<file path="src/rtl/beep_pattern_gen.sv">
// beep_pattern_gen: plays a sequence of tone bursts on a buzzer pin.
// A one-cycle start latches burst count, on-time and off-time (in units of
// UNIT_CYC clocks). The block alternates ON (tone) and OFF (silence) phases,
// reports busy while playing, and pulses done after the last burst.
// beep_env drives an active buzzer; beep carries a square wave for a passive one.
module beep_pattern_gen #(
    parameter int UNIT_CYC = 50_000,
    parameter int TONE_DIV = 12_500
) (
    input  logic       sys_clk,
    input  logic       sys_rst,
    input  logic       start,
    input  logic [3:0] beep_cnt,
    input  logic [7:0] on_units,
    input  logic [7:0] off_units,
    input  logic       abort,
    output logic       busy,
    output logic       done,
    output logic       beep_env,
    output logic       beep
);

    // Counter widths are kept at least 1 bit so a divider of 1 still elaborates.
    localparam int UW = (UNIT_CYC > 1) ? $clog2(UNIT_CYC) : 1;
    localparam int TW = (TONE_DIV > 1) ? $clog2(TONE_DIV) : 1;

    localparam logic [UW-1:0] UNIT_LAST = UW'(UNIT_CYC - 1);
    localparam logic [UW-1:0] UNIT_ONE  = UW'(1);
    localparam logic [TW-1:0] TONE_LAST = TW'(TONE_DIV - 1);
    localparam logic [TW-1:0] TONE_ONE  = TW'(1);

    localparam logic [1:0] S_IDLE = 2'd0;
    localparam logic [1:0] S_ON   = 2'd1;
    localparam logic [1:0] S_OFF  = 2'd2;

    logic [1:0]    r_state;
    logic [UW-1:0] r_unit_cnt;
    logic [7:0]    r_tally;
    logic [TW-1:0] r_tone_cnt;
    logic [3:0]    r_remaining;
    logic [7:0]    r_on_units;
    logic [7:0]    r_off_units;
    logic          r_busy;
    logic          r_done;
    logic          r_env;
    logic          r_beep;

    logic          w_unit_last;
    logic          w_on_last;
    logic          w_off_last;
    logic          w_tone_last;
    logic          w_start_ok;
    logic [3:0]    w_rem_dec;

    // Terminal-count decodes and start qualification for the sequencer.
    always_comb begin
        w_unit_last = (r_unit_cnt == UNIT_LAST);
        w_on_last   = w_unit_last && (r_tally == (r_on_units - 8'd1));
        w_off_last  = w_unit_last && (r_tally == (r_off_units - 8'd1));
        w_tone_last = (r_tone_cnt == TONE_LAST);
        w_start_ok  = start && !abort && (beep_cnt != 4'd0) && (on_units != 8'd0);
        w_rem_dec   = r_remaining - 4'd1;
    end

    // Sequencer: phase state, duration counters and registered outputs.
    always_ff @(posedge sys_clk) begin
        if (sys_rst) begin
            r_state     <= S_IDLE;
            r_unit_cnt  <= '0;
            r_tally     <= 8'd0;
            r_tone_cnt  <= '0;
            r_remaining <= 4'd0;
            r_on_units  <= 8'd0;
            r_off_units <= 8'd0;
            r_busy      <= 1'b0;
            r_done      <= 1'b0;
            r_env       <= 1'b0;
            r_beep      <= 1'b0;
        end else begin
            r_done <= 1'b0;
            case (r_state)
                S_IDLE: begin
                    if (w_start_ok) begin
                        r_state     <= S_ON;
                        r_on_units  <= on_units;
                        r_off_units <= off_units;
                        r_remaining <= beep_cnt;
                        r_unit_cnt  <= '0;
                        r_tally     <= 8'd0;
                        r_tone_cnt  <= '0;
                        r_busy      <= 1'b1;
                        r_env       <= 1'b1;
                        r_beep      <= 1'b1;
                    end else begin
                        r_busy <= 1'b0;
                        r_env  <= 1'b0;
                        r_beep <= 1'b0;
                    end
                end
                S_ON: begin
                    if (abort) begin
                        r_state     <= S_IDLE;
                        r_unit_cnt  <= '0;
                        r_tally     <= 8'd0;
                        r_tone_cnt  <= '0;
                        r_remaining <= 4'd0;
                        r_busy      <= 1'b0;
                        r_env       <= 1'b0;
                        r_beep      <= 1'b0;
                    end else if (w_on_last) begin
                        // Burst finished: counters reload, tone phase restarts on next ON.
                        r_remaining <= w_rem_dec;
                        r_unit_cnt  <= '0;
                        r_tally     <= 8'd0;
                        r_tone_cnt  <= '0;
                        if (w_rem_dec == 4'd0) begin
                            r_state <= S_IDLE;
                            r_busy  <= 1'b0;
                            r_done  <= 1'b1;
                            r_env   <= 1'b0;
                            r_beep  <= 1'b0;
                        end else if (r_off_units == 8'd0) begin
                            r_state <= S_ON;
                            r_busy  <= 1'b1;
                            r_env   <= 1'b1;
                            r_beep  <= 1'b1;
                        end else begin
                            r_state <= S_OFF;
                            r_busy  <= 1'b1;
                            r_env   <= 1'b0;
                            r_beep  <= 1'b0;
                        end
                    end else begin
                        if (w_unit_last) begin
                            r_unit_cnt <= '0;
                            r_tally    <= r_tally + 8'd1;
                        end else begin
                            r_unit_cnt <= r_unit_cnt + UNIT_ONE;
                        end
                        if (w_tone_last) begin
                            r_tone_cnt <= '0;
                            r_beep     <= ~r_beep;
                        end else begin
                            r_tone_cnt <= r_tone_cnt + TONE_ONE;
                        end
                    end
                end
                S_OFF: begin
                    if (abort) begin
                        r_state     <= S_IDLE;
                        r_unit_cnt  <= '0;
                        r_tally     <= 8'd0;
                        r_tone_cnt  <= '0;
                        r_remaining <= 4'd0;
                        r_busy      <= 1'b0;
                        r_env       <= 1'b0;
                        r_beep      <= 1'b0;
                    end else if (w_off_last) begin
                        r_state    <= S_ON;
                        r_unit_cnt <= '0;
                        r_tally    <= 8'd0;
                        r_tone_cnt <= '0;
                        r_busy     <= 1'b1;
                        r_env      <= 1'b1;
                        r_beep     <= 1'b1;
                    end else if (w_unit_last) begin
                        r_unit_cnt <= '0;
                        r_tally    <= r_tally + 8'd1;
                    end else begin
                        r_unit_cnt <= r_unit_cnt + UNIT_ONE;
                    end
                end
                default: begin
                    r_state     <= S_IDLE;
                    r_unit_cnt  <= '0;
                    r_tally     <= 8'd0;
                    r_tone_cnt  <= '0;
                    r_remaining <= 4'd0;
                    r_busy      <= 1'b0;
                    r_env       <= 1'b0;
                    r_beep      <= 1'b0;
                end
            endcase
        end
    end

    assign busy     = r_busy;
    assign done     = r_done;
    assign beep_env = r_env;
    assign beep     = r_beep;

endmodule

</file>
<file path="config.mk">
export PLATFORM = asap7
export DESIGN_NAME = beep_pattern_gen
export DESIGN_NICKNAME = d
export VERILOG_FILES = /design/src/rtl/beep_pattern_gen.sv
export SDC_FILE = /design/constraint.sdc
export NUM_CORES = 1
export LEC_CHECK = 0
export ABC_CLOCK_PERIOD_IN_PS = 320
export BUFFER_PORTS_ARGS = -buffer_cell BUFx2_ASAP7_75t_R
export CAP_MARGIN = 20
export CORE_MARGIN = 1
export CORE_UTILIZATION = 57
export CORNER = BC
export DETAILED_ROUTE_END_ITERATION = 16
export PLACE_DENSITY = 0.81
export SYNTH_ARGS = -nofsm -noshare
export SYNTH_HDL_FRONTEND = slang
export SYNTH_SLANG_ARGS = --single-unit
</file>
<file path="constraint.sdc">
# times in ps, capacitances in fF
create_clock -name sys_clk -period 320 [get_ports sys_clk]
set_clock_uncertainty 20 [all_clocks]
set_input_delay 16 -clock sys_clk [delete_from_list [all_inputs] [get_ports sys_clk]]
set_output_delay 16 -clock sys_clk [all_outputs]
set_load 1 [all_outputs]
</file>
==> out/metrics.yaml, run 1 <==
status:
  run_status: "finished clean"
global_routing:
  first_global_vias: 4064
  gr-usage-all-layers_pct: 9.59
  grt_first_pass_wirelength_um: 1860
  grt_start_max_net_pins: 32
  global_route.overflow_total: 0
synth:
  synthesis.area_per_instance_um2: 0.128
  top_cells_by_instance_count_after_synthesis: "DFFHQNx1_ASAP7_75t_R (64), NAND2x1_ASAP7_75t_R (43), INVx1_ASAP7_75t_R (41)"
  netlist_top_cells_area: "DFFHQNx1_ASAP7_75t_R (32%), NAND2x1_ASAP7_75t_R (6.5%), XNOR2x2_ASAP7_75t_R (4.5%)"
  synth.cell_area_um2: 57.4
  synth.top_cell.area_share_pct: 32.5
  syn-instance-count: 450
  most_frequent_cell_after_synthesis: "DFFHQNx1_ASAP7_75t_R"
  syn-num-nets: 474
  synthDistinctLibCells: 36
  asyncSetResetFlopFracSynth_pct: 0
  postSynth.topFlopCell: "DFFHQNx1_ASAP7_75t_R"
  yosysSeqAreaShare_pct: 32.5
  warnings_synthesis: 1
  synth.largest_area_cell: "DFFHQNx1_ASAP7_75t_R"
  synth_register_bits: 64
timing:
  worst_hold_slack_ps: 3.51
  final.setup.tns_ps: 0
  setup-violations-final: 0
  slew-limit-headroom_pct: 65.5
  final.period_utilization_pct: 94.6
  worst-slew-pin-transition_ps: 110
  timing_hold_violations_final: 0
  fmaxAchievable_ghz: 3.30
  fin_crit_ps: 303
  timing_max_transition_violations_final: 0
  rsz_0062_raised_after_global_routing: "no"
pwr:
  total_leakage_power_nw: 42.0
  peakVddDrop_v: 0.00582
  p_per_area_mw_per_mm2: 13500
  report.power.total_mw: 0.895
route:
  detail_route.wl_per_cell_um: 1.81
  route.m4.wl_um: 75
  drc: 0
  vias_per_cell: 7.07
  routed-via-count: 4318
  wl_um: 1110
  drt_iter0_drc: 113
  total_routed_wire_length_on_the_m2_layer_um: 424
  drt.antenna.violating_nets: 0
  wl_m3_um: 577
  firstDrtPassIters: 3
hold_path:
  hold_path_class: "primary input to register"
  holdCritStartpoint: "off_units[3]"
clock_tree:
  clk_pin_slew_ps: 24
  clk_latency_ps: 47
  tritoncts.num_buffers: 9
  tritoncts_num_sinks: 64
  cts_setup_buffers: 0
  ctsHtreeMaxLevel: 3
  clock-root-buffer: "BUFx2_ASAP7_75t_R"
  cts.repair.resized: 0
  cts_tree: "built"
  cts_buffer_depth: 2
critical_path:
  critical_path_capture_point_type: "register"
  launching_element_type_of_the_critical_path: "register"
  crit_type: "register to register"
  worst_path_largest_cell_delay_ps: 48
  timing.critical_path.max_delay_family: "compound AO/OA/AOI/OAI gates"
  cp_slowest_cell: "DFFHQNx1_ASAP7_75t_R"
  crit_buf_inv: 1
  reg2reg_from: "r_on_units[3]$_SDFFE_PP0P_"
  worstSetupStartpoint: "r_on_units[3]$_SDFFE_PP0P_"
  critical_path_required_ps: 334
  worst_path_cell_chain: "AND4x1 -> AOI211x1 -> OR3x1 -> AND3x1 -> AO21x1 -> BUFx3 -> OA221x2 -> AOI221x1"
  critPathArrivalTime_ps: 316
  timing.critical_path.fanout_max: 14
die:
  initial_core_util_pct: 59.1
  dieWidth_um: 12.0
  floorplan.rows: 36
  io-pin-count: 28
  fp.coreArea_um2: 97.1
  floorplan.die.height_um: 12.0
  design.die.area_um2: 145
placed_design:
  gpl.final_weighted_congestion: 0.577
  portBuffers: 27
  hpwlAfterDp_um: 762
final_layout:
  synthToLayoutAreaGrowth_pct: 15.4
  nNetsFinal: 559
  layout-drive-gt1-share_pct: 40.4
  finalCoreUtilization_pct: 68.2
  n_antenna_cell: 0
job:
  cap_viol_max_count: 0
-- state kept, by name, indices dropped and copies added, names as in the netlist --
name,flops
r_tone_cnt,14
busy,1
r_unit_cnt,16
r_off_units,8
r_remaining,4
beep,1
r_tally,8
r_state,2
beep_env,1
r_on_units,8
done,1
-- per-stage QoR --
stage / worst slack (ps) / std cells / instance area (um2)
2_1_floorplan: 36.0 / 450 / 57.4
3_3_place_gp: 23.9 / 536 / 60.3
3_5_place_dp: 21.8 / 536 / 60.3
4_1_cts: 19.9 / 610 / 66.2
5_1_grt: 8.47 / 611 / 66.3
6_report: 17.4 / 611 / 66.3
-- cells in the final DEF, fill, tap and decap left out, drive strengths merged --
| cell type | netlist | routed |
|---|---|---|
| NOR3 | 3 | 3 |
| OR4 | 8 | 8 |
| AO22 | 1 | 1 |
| BUF | 24 | 112 |
| OA221 | 1 | 1 |
| OR3 | 20 | 20 |
| AND3 | 28 | 28 |
| INV | 41 | 42 |
| AO32 | 3 | 3 |
| NAND2 | 43 | 43 |
| XNOR2 | 16 | 16 |
| AND5 | 9 | 9 |
| NOR2 | 15 | 15 |
| OA31 | 1 | 1 |
| AOI211 | 6 | 6 |
| DFFHQN | 64 | 64 |
| OR5 | 6 | 6 |
| AO31 | 1 | 1 |
| XOR2 | 15 | 15 |
| OA211 | 19 | 19 |
| AOI221 | 1 | 1 |
| OAI21 | 14 | 14 |
| AND4 | 26 | 26 |
| OR2 | 12 | 12 |
| AND2 | 26 | 26 |
| AOI21 | 5 | 5 |
| AO21 | 25 | 25 |
| AOI22 | 7 | 7 |
| NAND3 | 2 | 2 |
| OA21 | 8 | 8 |
-- tightest hold or removal path, delay by kind of cell --
kind | cells | cell delay, ps
AOI/OAI and AO/OA | 1 | 21
buffers and inverters | 4 | 47
-- power by group --
group          switching, mW  leakage (nW)  total, mW  internal (mW)
clock                  0.110          1.26      0.224          0.113
combinational          0.154          30.2      0.309          0.155
sequential            0.0277          10.5      0.362          0.334
total                  0.292          42.0      0.895          0.603
-- cells by family after synthesis --
logic type             Yosys count  share of synthesized area [%]
AND/OR/NAND/NOR                198                           32.9
flip-flops                      64                           32.5
buffers and inverters           65                           7.06
XOR/XNOR                        31                           8.66
AO/OA/AOI/OAI                   92                           18.9
-- path summary, 6_finish.rpt --
check | slack [ps] | cells after the start | to
worst max-delay path | 17 | 8 | beep$_SDFFE_PP0P_
worst min-delay path | 4 | 5 | r_off_units[3]$_SDFFE_PP0P_
worst max register to register | 17 | 8 | beep$_SDFFE_PP0P_
worst min register to register | 21 | 1 | beep_env$_SDFFE_PP0P_
-- layer usage --
| metal | share of wire [%] | vias to the layer above | GRT usage [%] |
|---|---|---|---|
| M7 | 0 | - | 0 |
| M6 | 0 | 0 | 0 |
| M5 | 2.6 | 0 | 2.67 |
| M4 | 6.8 | 28 | 2.28 |
| M3 | 52 | 187 | 20.3 |
| M2 | 38 | 2343 | 21.1 |
| M1 | - | 1760 | - |
-- cell type report --
| cell class | count | area, um2 |
|---|---|---|
| clock buffers | 14 | 1.55 |
| multi-input cells | 321 | 34.7 |
| clock inverters | 1 | 0.0729 |
| well taps | 72 | 2.10 |
| flip-flops and latches | 64 | 18.7 |
| repair buffers | 98 | 7.36 |
| inverters | 41 | 1.79 |
| fillers | 450 | 30.9 |
-- what timing repair did --
action                                  in CTS  in global routing
hold buffers                                59                  1
endpoints found under the hold margin       27                  1
endpoints found under the setup margin       0                  0
Power figures use the tool's default switching activity.
==> run 2: changes to the inputs <==
ABC_CLOCK_PERIOD_IN_PS = 270   (was 320)
CORE_UTILIZATION = 55   (was 57)
clock period = 270 ps   (was 320 ps; I/O delays follow)
==> out/metrics.yaml, run 2 (synthesized netlist as in run 1, its figures left out) <==
final_layout:
  regMostFlops: "r_unit_cnt"
  layout.cells.most_common: "BUFx2_ASAP7_75t_R"
  layout-drive-gt1-share_pct: 48.9
  largestRegisters: "r_unit_cnt x16, r_tone_cnt x14"
  layout.cells.most_common_list: "BUFx2_ASAP7_75t_R (108), BUFx3_ASAP7_75t_R (61), DFFHQNx1_ASAP7_75t_R (60)"
  synthToLayoutAreaGrowth_pct: 27.3
  finalCoreUtilization_pct: 72.1
  finish.cell_count_without_fillers: 683
  nNetsFinal: 628
  largest_reg_flops: 16
  n_antenna_cell: 0
critical_path:
  crit_type: "register to register"
  timing.critical_path.fanout_max: 13
  reg2reg_depth: 8
  critical_path_capture_point_type: "register"
  reg2reg_from: "r_unit_cnt[3]$_SDFFE_PP0P_"
  reg2reg_to: "r_tone_cnt[10]$_SDFFE_PP0P_"
  worstSetupStartpoint: "r_unit_cnt[3]$_SDFFE_PP0P_"
  critPathArrivalTime_ps: 284
  regToRegSetupSlack_ps: 5
  critical_path_required_ps: 289
  launching_element_type_of_the_critical_path: "register"
placed_design:
  place_ws_ps: -3.59
  place.detailed.instances: 588
  portBuffers: 27
  gpl.final_weighted_congestion: 0.558
  hpwlAfterDp_um: 801
timing:
  setup-violations-final: 0
  timing.final.ws_setup_ps: 4.76
  timing_hold_violations_final: 0
  fin_crit_ps: 265
  fmaxAchievable_ghz: 3.77
  final.setup.tns_ps: 0
  worst-slew-pin-transition_ps: 85.2
  rsz_0062_raised_after_global_routing: "yes"
  final.period_utilization_pct: 98.2
  slew-limit-headroom_pct: 73.4
  timing_max_transition_violations_final: 0
die:
  fp.coreArea_um2: 101
  floorplan.rows: 37
  design.die.area_um2: 149
  initial_core_util_pct: 56.6
  dieWidth_um: 12.2
  io-pin-count: 28
  floorplan.die.height_um: 12.2
route:
  drt.antenna.violating_nets: 0
  firstDrtPassIters: 4
  routed-via-count: 4698
  wl_um: 1170
  vias_per_cell: 6.88
  detail_route.wl_per_cell_um: 1.72
  drc: 0
  drt_iter0_drc: 118
global_routing:
  gr-usage-all-layers_pct: 9.63
  global_route.overflow_total: 0
  grt_start_max_net_pins: 44
  grt_first_pass_wirelength_um: 1880
  first_global_vias: 4286
hold_path:
  hold_path_class: "primary input to register"
  holdCritStartpoint: "abort"
  hold_path_end: "done$_SDFF_PP0_"
  hold_depth: 5
clock_tree:
  ctsHtreeMaxLevel: 3
  clock-root-buffer: "BUFx2_ASAP7_75t_R"
  clk_pin_slew_ps: 25
  cts_buffer_depth: 2
  tritoncts_num_sinks: 64
  clk_latency_ps: 48
  tritoncts.num_buffers: 9
  cts_tree: "built"
status:
  run_status: "finished clean"
pwr:
  peakVddDrop_v: 0.00636
  report.power.total_mw: 1.18
  total_leakage_power_nw: 51.1
  p_per_area_mw_per_mm2: 16100
job:
  cap_viol_max_count: 0
run 2: cell types whose count changed in the layout (fill, tap and decap cells not counted), moves of 2 or more:
cell                  before  now
BUFx3_ASAP7_75t_R         10   61
BUFx2_ASAP7_75t_R         97  108
BUFx6f_ASAP7_75t_R         1    7
DFFHQNx1_ASAP7_75t_R      64   60
DFFHQNx2_ASAP7_75t_R       0    4
AND4x1_ASAP7_75t_R        21   19
AND4x2_ASAP7_75t_R         5    7
AO21x1_ASAP7_75t_R        25   23
AO21x2_ASAP7_75t_R         0    2
run 2: final cells by class:
type / instances / area, um2
clock inverter: 2 / 0.146
fill: 479 / 28.3
multi-input combinational: 321 / 34.8
timing repair buffer: 167 / 13.6
clock buffer: 14 / 1.91
tap: 74 / 2.16
sequential: 64 / 18.7
inverter: 41 / 1.79
run 2: repair_timing:
action	CTS	global route
pin swaps	1	6
gates resized for setup	3	7
cloned	0	1
setup buffers	1	5
hold buffers	68	4
setup endpoints to repair	6	17
endpoints found under the hold margin	36	4
run 2: how the worst max path moves through the flow:
stage,to,cells past startpoint
after global placement,r_tone_cnt[0]$_SDFFE_PP0P_,8
after floorplan,r_tone_cnt[10]$_SDFFE_PP0P_,9
after CTS,r_tally[6]$_SDFFE_PP0P_,8
final,r_tone_cnt[10]$_SDFFE_PP0P_,8
after detailed placement,r_tally[6]$_SDFFE_PP0P_,8
after global routing,r_tally[6]$_SDFFE_PP0P_,8
run 2: metal layers:
| metal | wire [um] | GRT usage [%] | up-vias | part of all wire [%] |
|---|---|---|---|---|
| M1 | - | - | 1899 | - |
| M2 | 446 | 21.2 | 2515 | 38 |
| M3 | 600 | 20.2 | 260 | 51 |
| M4 | 102 | 2.54 | 24 | 8.7 |
| M5 | 25 | 2.82 | 0 | 2.1 |
| M6 | 0 | 0 | 0 | 0 |
| M7 | 0 | 0 | - | 0 |
run 2: through the flow:
step	hold WS (ps)	area, um2
2_1_floorplan	4.58	57.6
3_3_place_gp	16.0	65.1
3_5_place_dp	16.0	65.1
4_1_cts	0.00196	72.2
5_1_grt	0.574	73.1
6_report	2.71	73.1
run 2: where the power goes:
group          switching, mW  internal, mW  leakage, nW  total [mW]
clock network          0.139         0.181         1.72       0.320
logic                  0.205         0.234         38.7       0.439
registers             0.0240         0.396         10.7       0.420
run 2: worst max-delay path: stages (launching register included):
cell and delay [ps]:
DFFHQNx1_ASAP7_75t_R 41, OR4x1_ASAP7_75t_R 30, OR5x1_ASAP7_75t_R 39, NOR2x1_ASAP7_75t_R 12
AND5x1_ASAP7_75t_R 27, AO21x2_ASAP7_75t_R 23, BUFx6f_ASAP7_75t_R 20, AO31x2_ASAP7_75t_R 17
AND4x2_ASAP7_75t_R 24
==> run 3: changes to the inputs <==
ABC_AREA = 1   (was default)
CORE_UTILIZATION = 56   (was 55)
CTS_BUF_LIST = BUFx16f_ASAP7_75t_R   (was default)
PLACE_DENSITY = 0.82   (was 0.81)
==> out/metrics.yaml, run 3 <==
route:
  firstDrtPassIters: 4
  total_routed_wire_length_on_the_m2_layer_um: 486
  wl_m3_um: 748
  vias_per_cell: 6.59
  route.m4.wl_um: 90
  routed-via-count: 5157
  drt_iter0_drc: 72
  detail_route.wl_per_cell_um: 1.73
  wl_um: 1360
  drt.antenna.violating_nets: 0
  drc: 0
synth:
  syn-num-nets: 592
  postSynth.topFlopCell: "DFFHQNx1_ASAP7_75t_R"
  synth.largest_area_cell: "DFFHQNx1_ASAP7_75t_R"
  top_cells_by_instance_count_after_synthesis: "NAND2x1_ASAP7_75t_R (107), INVx1_ASAP7_75t_R (67), DFFHQNx1_ASAP7_75t_R (64)"
  post_synth_xor_area_fraction_pct: 9.77
  synth.top_cell.area_share_pct: 27.7
  compound_gate_portion_of_the_synthesized_area_pct: 18.0
  synth_register_bits: 64
  most_frequent_cell_after_synthesis: "NAND2x1_ASAP7_75t_R"
  asyncSetResetFlopFracSynth_pct: 0
  yosys.area_share.simple_pct: 36.9
  synth.cell_area_um2: 67.5
  warnings_synthesis: 1
  yosys.area_share.adder_pct: 0
  netlist_top_cells_area: "DFFHQNx1_ASAP7_75t_R (28%), NAND2x1_ASAP7_75t_R (14%), XOR2x2_ASAP7_75t_R (8.8%)"
  synth_comb_area_leader: "simple AND/OR/NAND/NOR gates"
  synthDistinctLibCells: 31
  syn-instance-count: 568
  yosysSeqAreaShare_pct: 27.7
  synthesis.area_per_instance_um2: 0.119
pwr:
  peakVddDrop_v: 0.0104
  p_per_area_mw_per_mm2: 14600
  total_leakage_power_nw: 56.3
clock_tree:
  tritoncts_num_sinks: 64
  cts_buffer_depth: 2
  ctsHtreeMaxLevel: 3
  clk_pin_slew_ps: 9
  cts_tree: "built"
  clock-root-buffer: "BUFx16f_ASAP7_75t_R"
  tritoncts.num_buffers: 9
  clk_latency_ps: 40
status:
  failing_checks: "negative setup slack"
  run_status: "finished with violations"
critical_path:
  reg2reg_depth: 15
  reg2reg_from: "r_on_units[1]$_SDFFE_PP0P_"
  critPathArrivalTime_ps: 279
  critical_path_required_ps: 279
  launching_element_type_of_the_critical_path: "register"
  critical_path_capture_point_type: "register"
  worstSetupStartpoint: "r_on_units[1]$_SDFFE_PP0P_"
  regToRegSetupSlack_ps: -0.3
  timing.critical_path.fanout_max: 5
  reg2reg_to: "beep$_SDFFE_PP0P_"
  crit_type: "register to register"
timing:
  worst-slew-pin-transition_ps: 97.9
  timing_max_transition_violations_final: 0
  fmaxAchievable_ghz: 3.70
  setup-violations-final: 3
  slew-limit-headroom_pct: 69.4
  timing_hold_violations_final: 0
  timing.final.ws_setup_ps: -0.271
  rsz_0062_raised_after_global_routing: "yes"
  fin_crit_ps: 270
  final.period_utilization_pct: 100
placed_design:
  portBuffers: 27
  gpl.final_weighted_congestion: 0.533
  place_ws_ps: -3.42
  place.detailed.instances: 699
  hpwlAfterDp_um: 912
global_routing:
  first_global_vias: 4974
  grt_first_pass_wirelength_um: 2190
  gr-usage-all-layers_pct: 10.1
  global_route.overflow_total: 0
  grt_start_max_net_pins: 33
die:
  design.die.area_um2: 168
  dieWidth_um: 13.0
  floorplan.rows: 40
  floorplan.die.height_um: 13.0
  initial_core_util_pct: 57.3
  fp.coreArea_um2: 118
  io-pin-count: 28
final_layout:
  nNetsFinal: 722
  largestRegisters: "r_unit_cnt x16, r_tone_cnt x14"
  n_antenna_cell: 0
  finish.cell_count_without_fillers: 783
  layout.cells.most_common_list: "NAND2x1_ASAP7_75t_R (102), BUFx2_ASAP7_75t_R (83), INVx1_ASAP7_75t_R (66)"
  layout.cells.most_common: "NAND2x1_ASAP7_75t_R"
  regMostFlops: "r_unit_cnt"
  synthToLayoutAreaGrowth_pct: 23.6
  layout-drive-gt1-share_pct: 36.7
  largest_reg_flops: 16
hold_path:
  hold_depth: 5
  holdCritStartpoint: "beep_cnt[2]"
  hold_path_class: "primary input to register"
  hold_path_end: "r_remaining[2]$_SDFFE_PP0P_"
job:
  cap_viol_max_count: 0
[run 3: cell types whose count changed in the layout (fill, tap and decap cells not counted), sizes merged, moves of 13 or more]
cell	previous run	this run
NAND2	43	111
NOR2	15	57
AOI21	5	41
INV	43	79
BUF	181	151
XOR2	15	38
AND4	26	4
OR3	20	0
NAND3	2	16
XNOR2	16	3
[run 3: final cells by class]
cell class | instances | area, um2
Fill cell | 499 | 34.4
Timing Repair inverter | 1 | 0.0875
Timing Repair Buffer | 141 | 11.3
Inverter | 72 | 3.32
Clock buffer | 10 | 3.21
Multi-Input combinational cell | 409 | 44.0
Sequential cell | 64 | 18.7
Clock inverter | 6 | 0.496
Tap cell | 80 | 2.33
[run 3: logic make-up after synthesis]
logic type / Yosys count
XOR/XNOR: 41
buffers and inverters: 95
AO/OA/AOI/OAI: 110
flip-flops: 64
AND/OR/NAND/NOR: 258
[run 3: worst max-delay path: stages, from the launching register on]
cell	delay, ps
DFFHQNx1_ASAP7_75t_R	43
NAND2x2_ASAP7_75t_R	21
NOR2x2_ASAP7_75t_R	14
NAND2x2_ASAP7_75t_R	18
NOR2x2_ASAP7_75t_R	12
XOR2x1_ASAP7_75t_R	12
NOR2x1_ASAP7_75t_R	12
NAND2x1_ASAP7_75t_R	15
INVx2_ASAP7_75t_R	7
AOI21x1_ASAP7_75t_R	16
BUFx6f_ASAP7_75t_R	18
BUFx4f_ASAP7_75t_R	13
NAND2x1_ASAP7_75t_R	7
NAND2x1_ASAP7_75t_R	10
NOR2x1_ASAP7_75t_R	11
NOR2x1_ASAP7_75t_R	8
[run 3: worst max-delay path by stage]
stage,to,slack (ps),cells past startpoint
2_1_floorplan,beep_env$_SDFFE_PP0P_,-7,13
3_3_place_gp,beep$_SDFFE_PP0P_,5,14
3_5_place_dp,r_tally[3]$_SDFFE_PP0P_,-3,13
4_1_cts,beep$_SDFFE_PP0P_,0.1,15
5_1_grt,beep$_SDFFE_PP0P_,-9,15
6_report,beep$_SDFFE_PP0P_,-0.3,15
[run 3: power by group]
part,internal [mW],switching [mW]
registers,0.376,0.0125
logic,0.142,0.146
clock network,0.348,0.192
[run 3: repair_timing]
| item | in CTS | in global routing |
|---|---|---|
| setup endpoints to repair | 26 | 27 |
| resized for setup | 2 | 9 |
| gates cloned | 0 | 1 |
| endpoints found under the hold margin | 35 | 0 |
| pin swaps | 3 | 16 |
| setup buffers | 2 | 9 |
| hold buffers | 56 | 0 |
[run 3: through the flow]
step / instance area, um2 / utilization [%] / hold WS [ps] / total power [mW] / TNS (ps)
final: 83.4 / 70.8 / 4.03 / 1.22 / -0.441
after global routing: 83.4 / 70.8 / 3.48 / 1.24 / -153
after CTS: 82.2 / 69.8 / 1.84 / 1.20 / 0
after detailed placement: 74.1 / 62.9 / 16.0 / 0.644 / -16.6
after global placement: 74.1 / 62.9 / 15.9 / 0.639 / 0
after floorplan: 67.6 / - / 4.58 / 0.595 / -119
[run 3: layer usage]
layer / GRT usage, % / share of wire (%) / vias to the layer above
M1: - / - / 2107
M2: 20.5 / 36 / 2790
M3: 22.7 / 55 / 235
M4: 2.82 / 6.6 / 25
M5: 2.84 / 2.1 / 0
M6: 0 / 0 / 0
M7: 0 / 0 / -
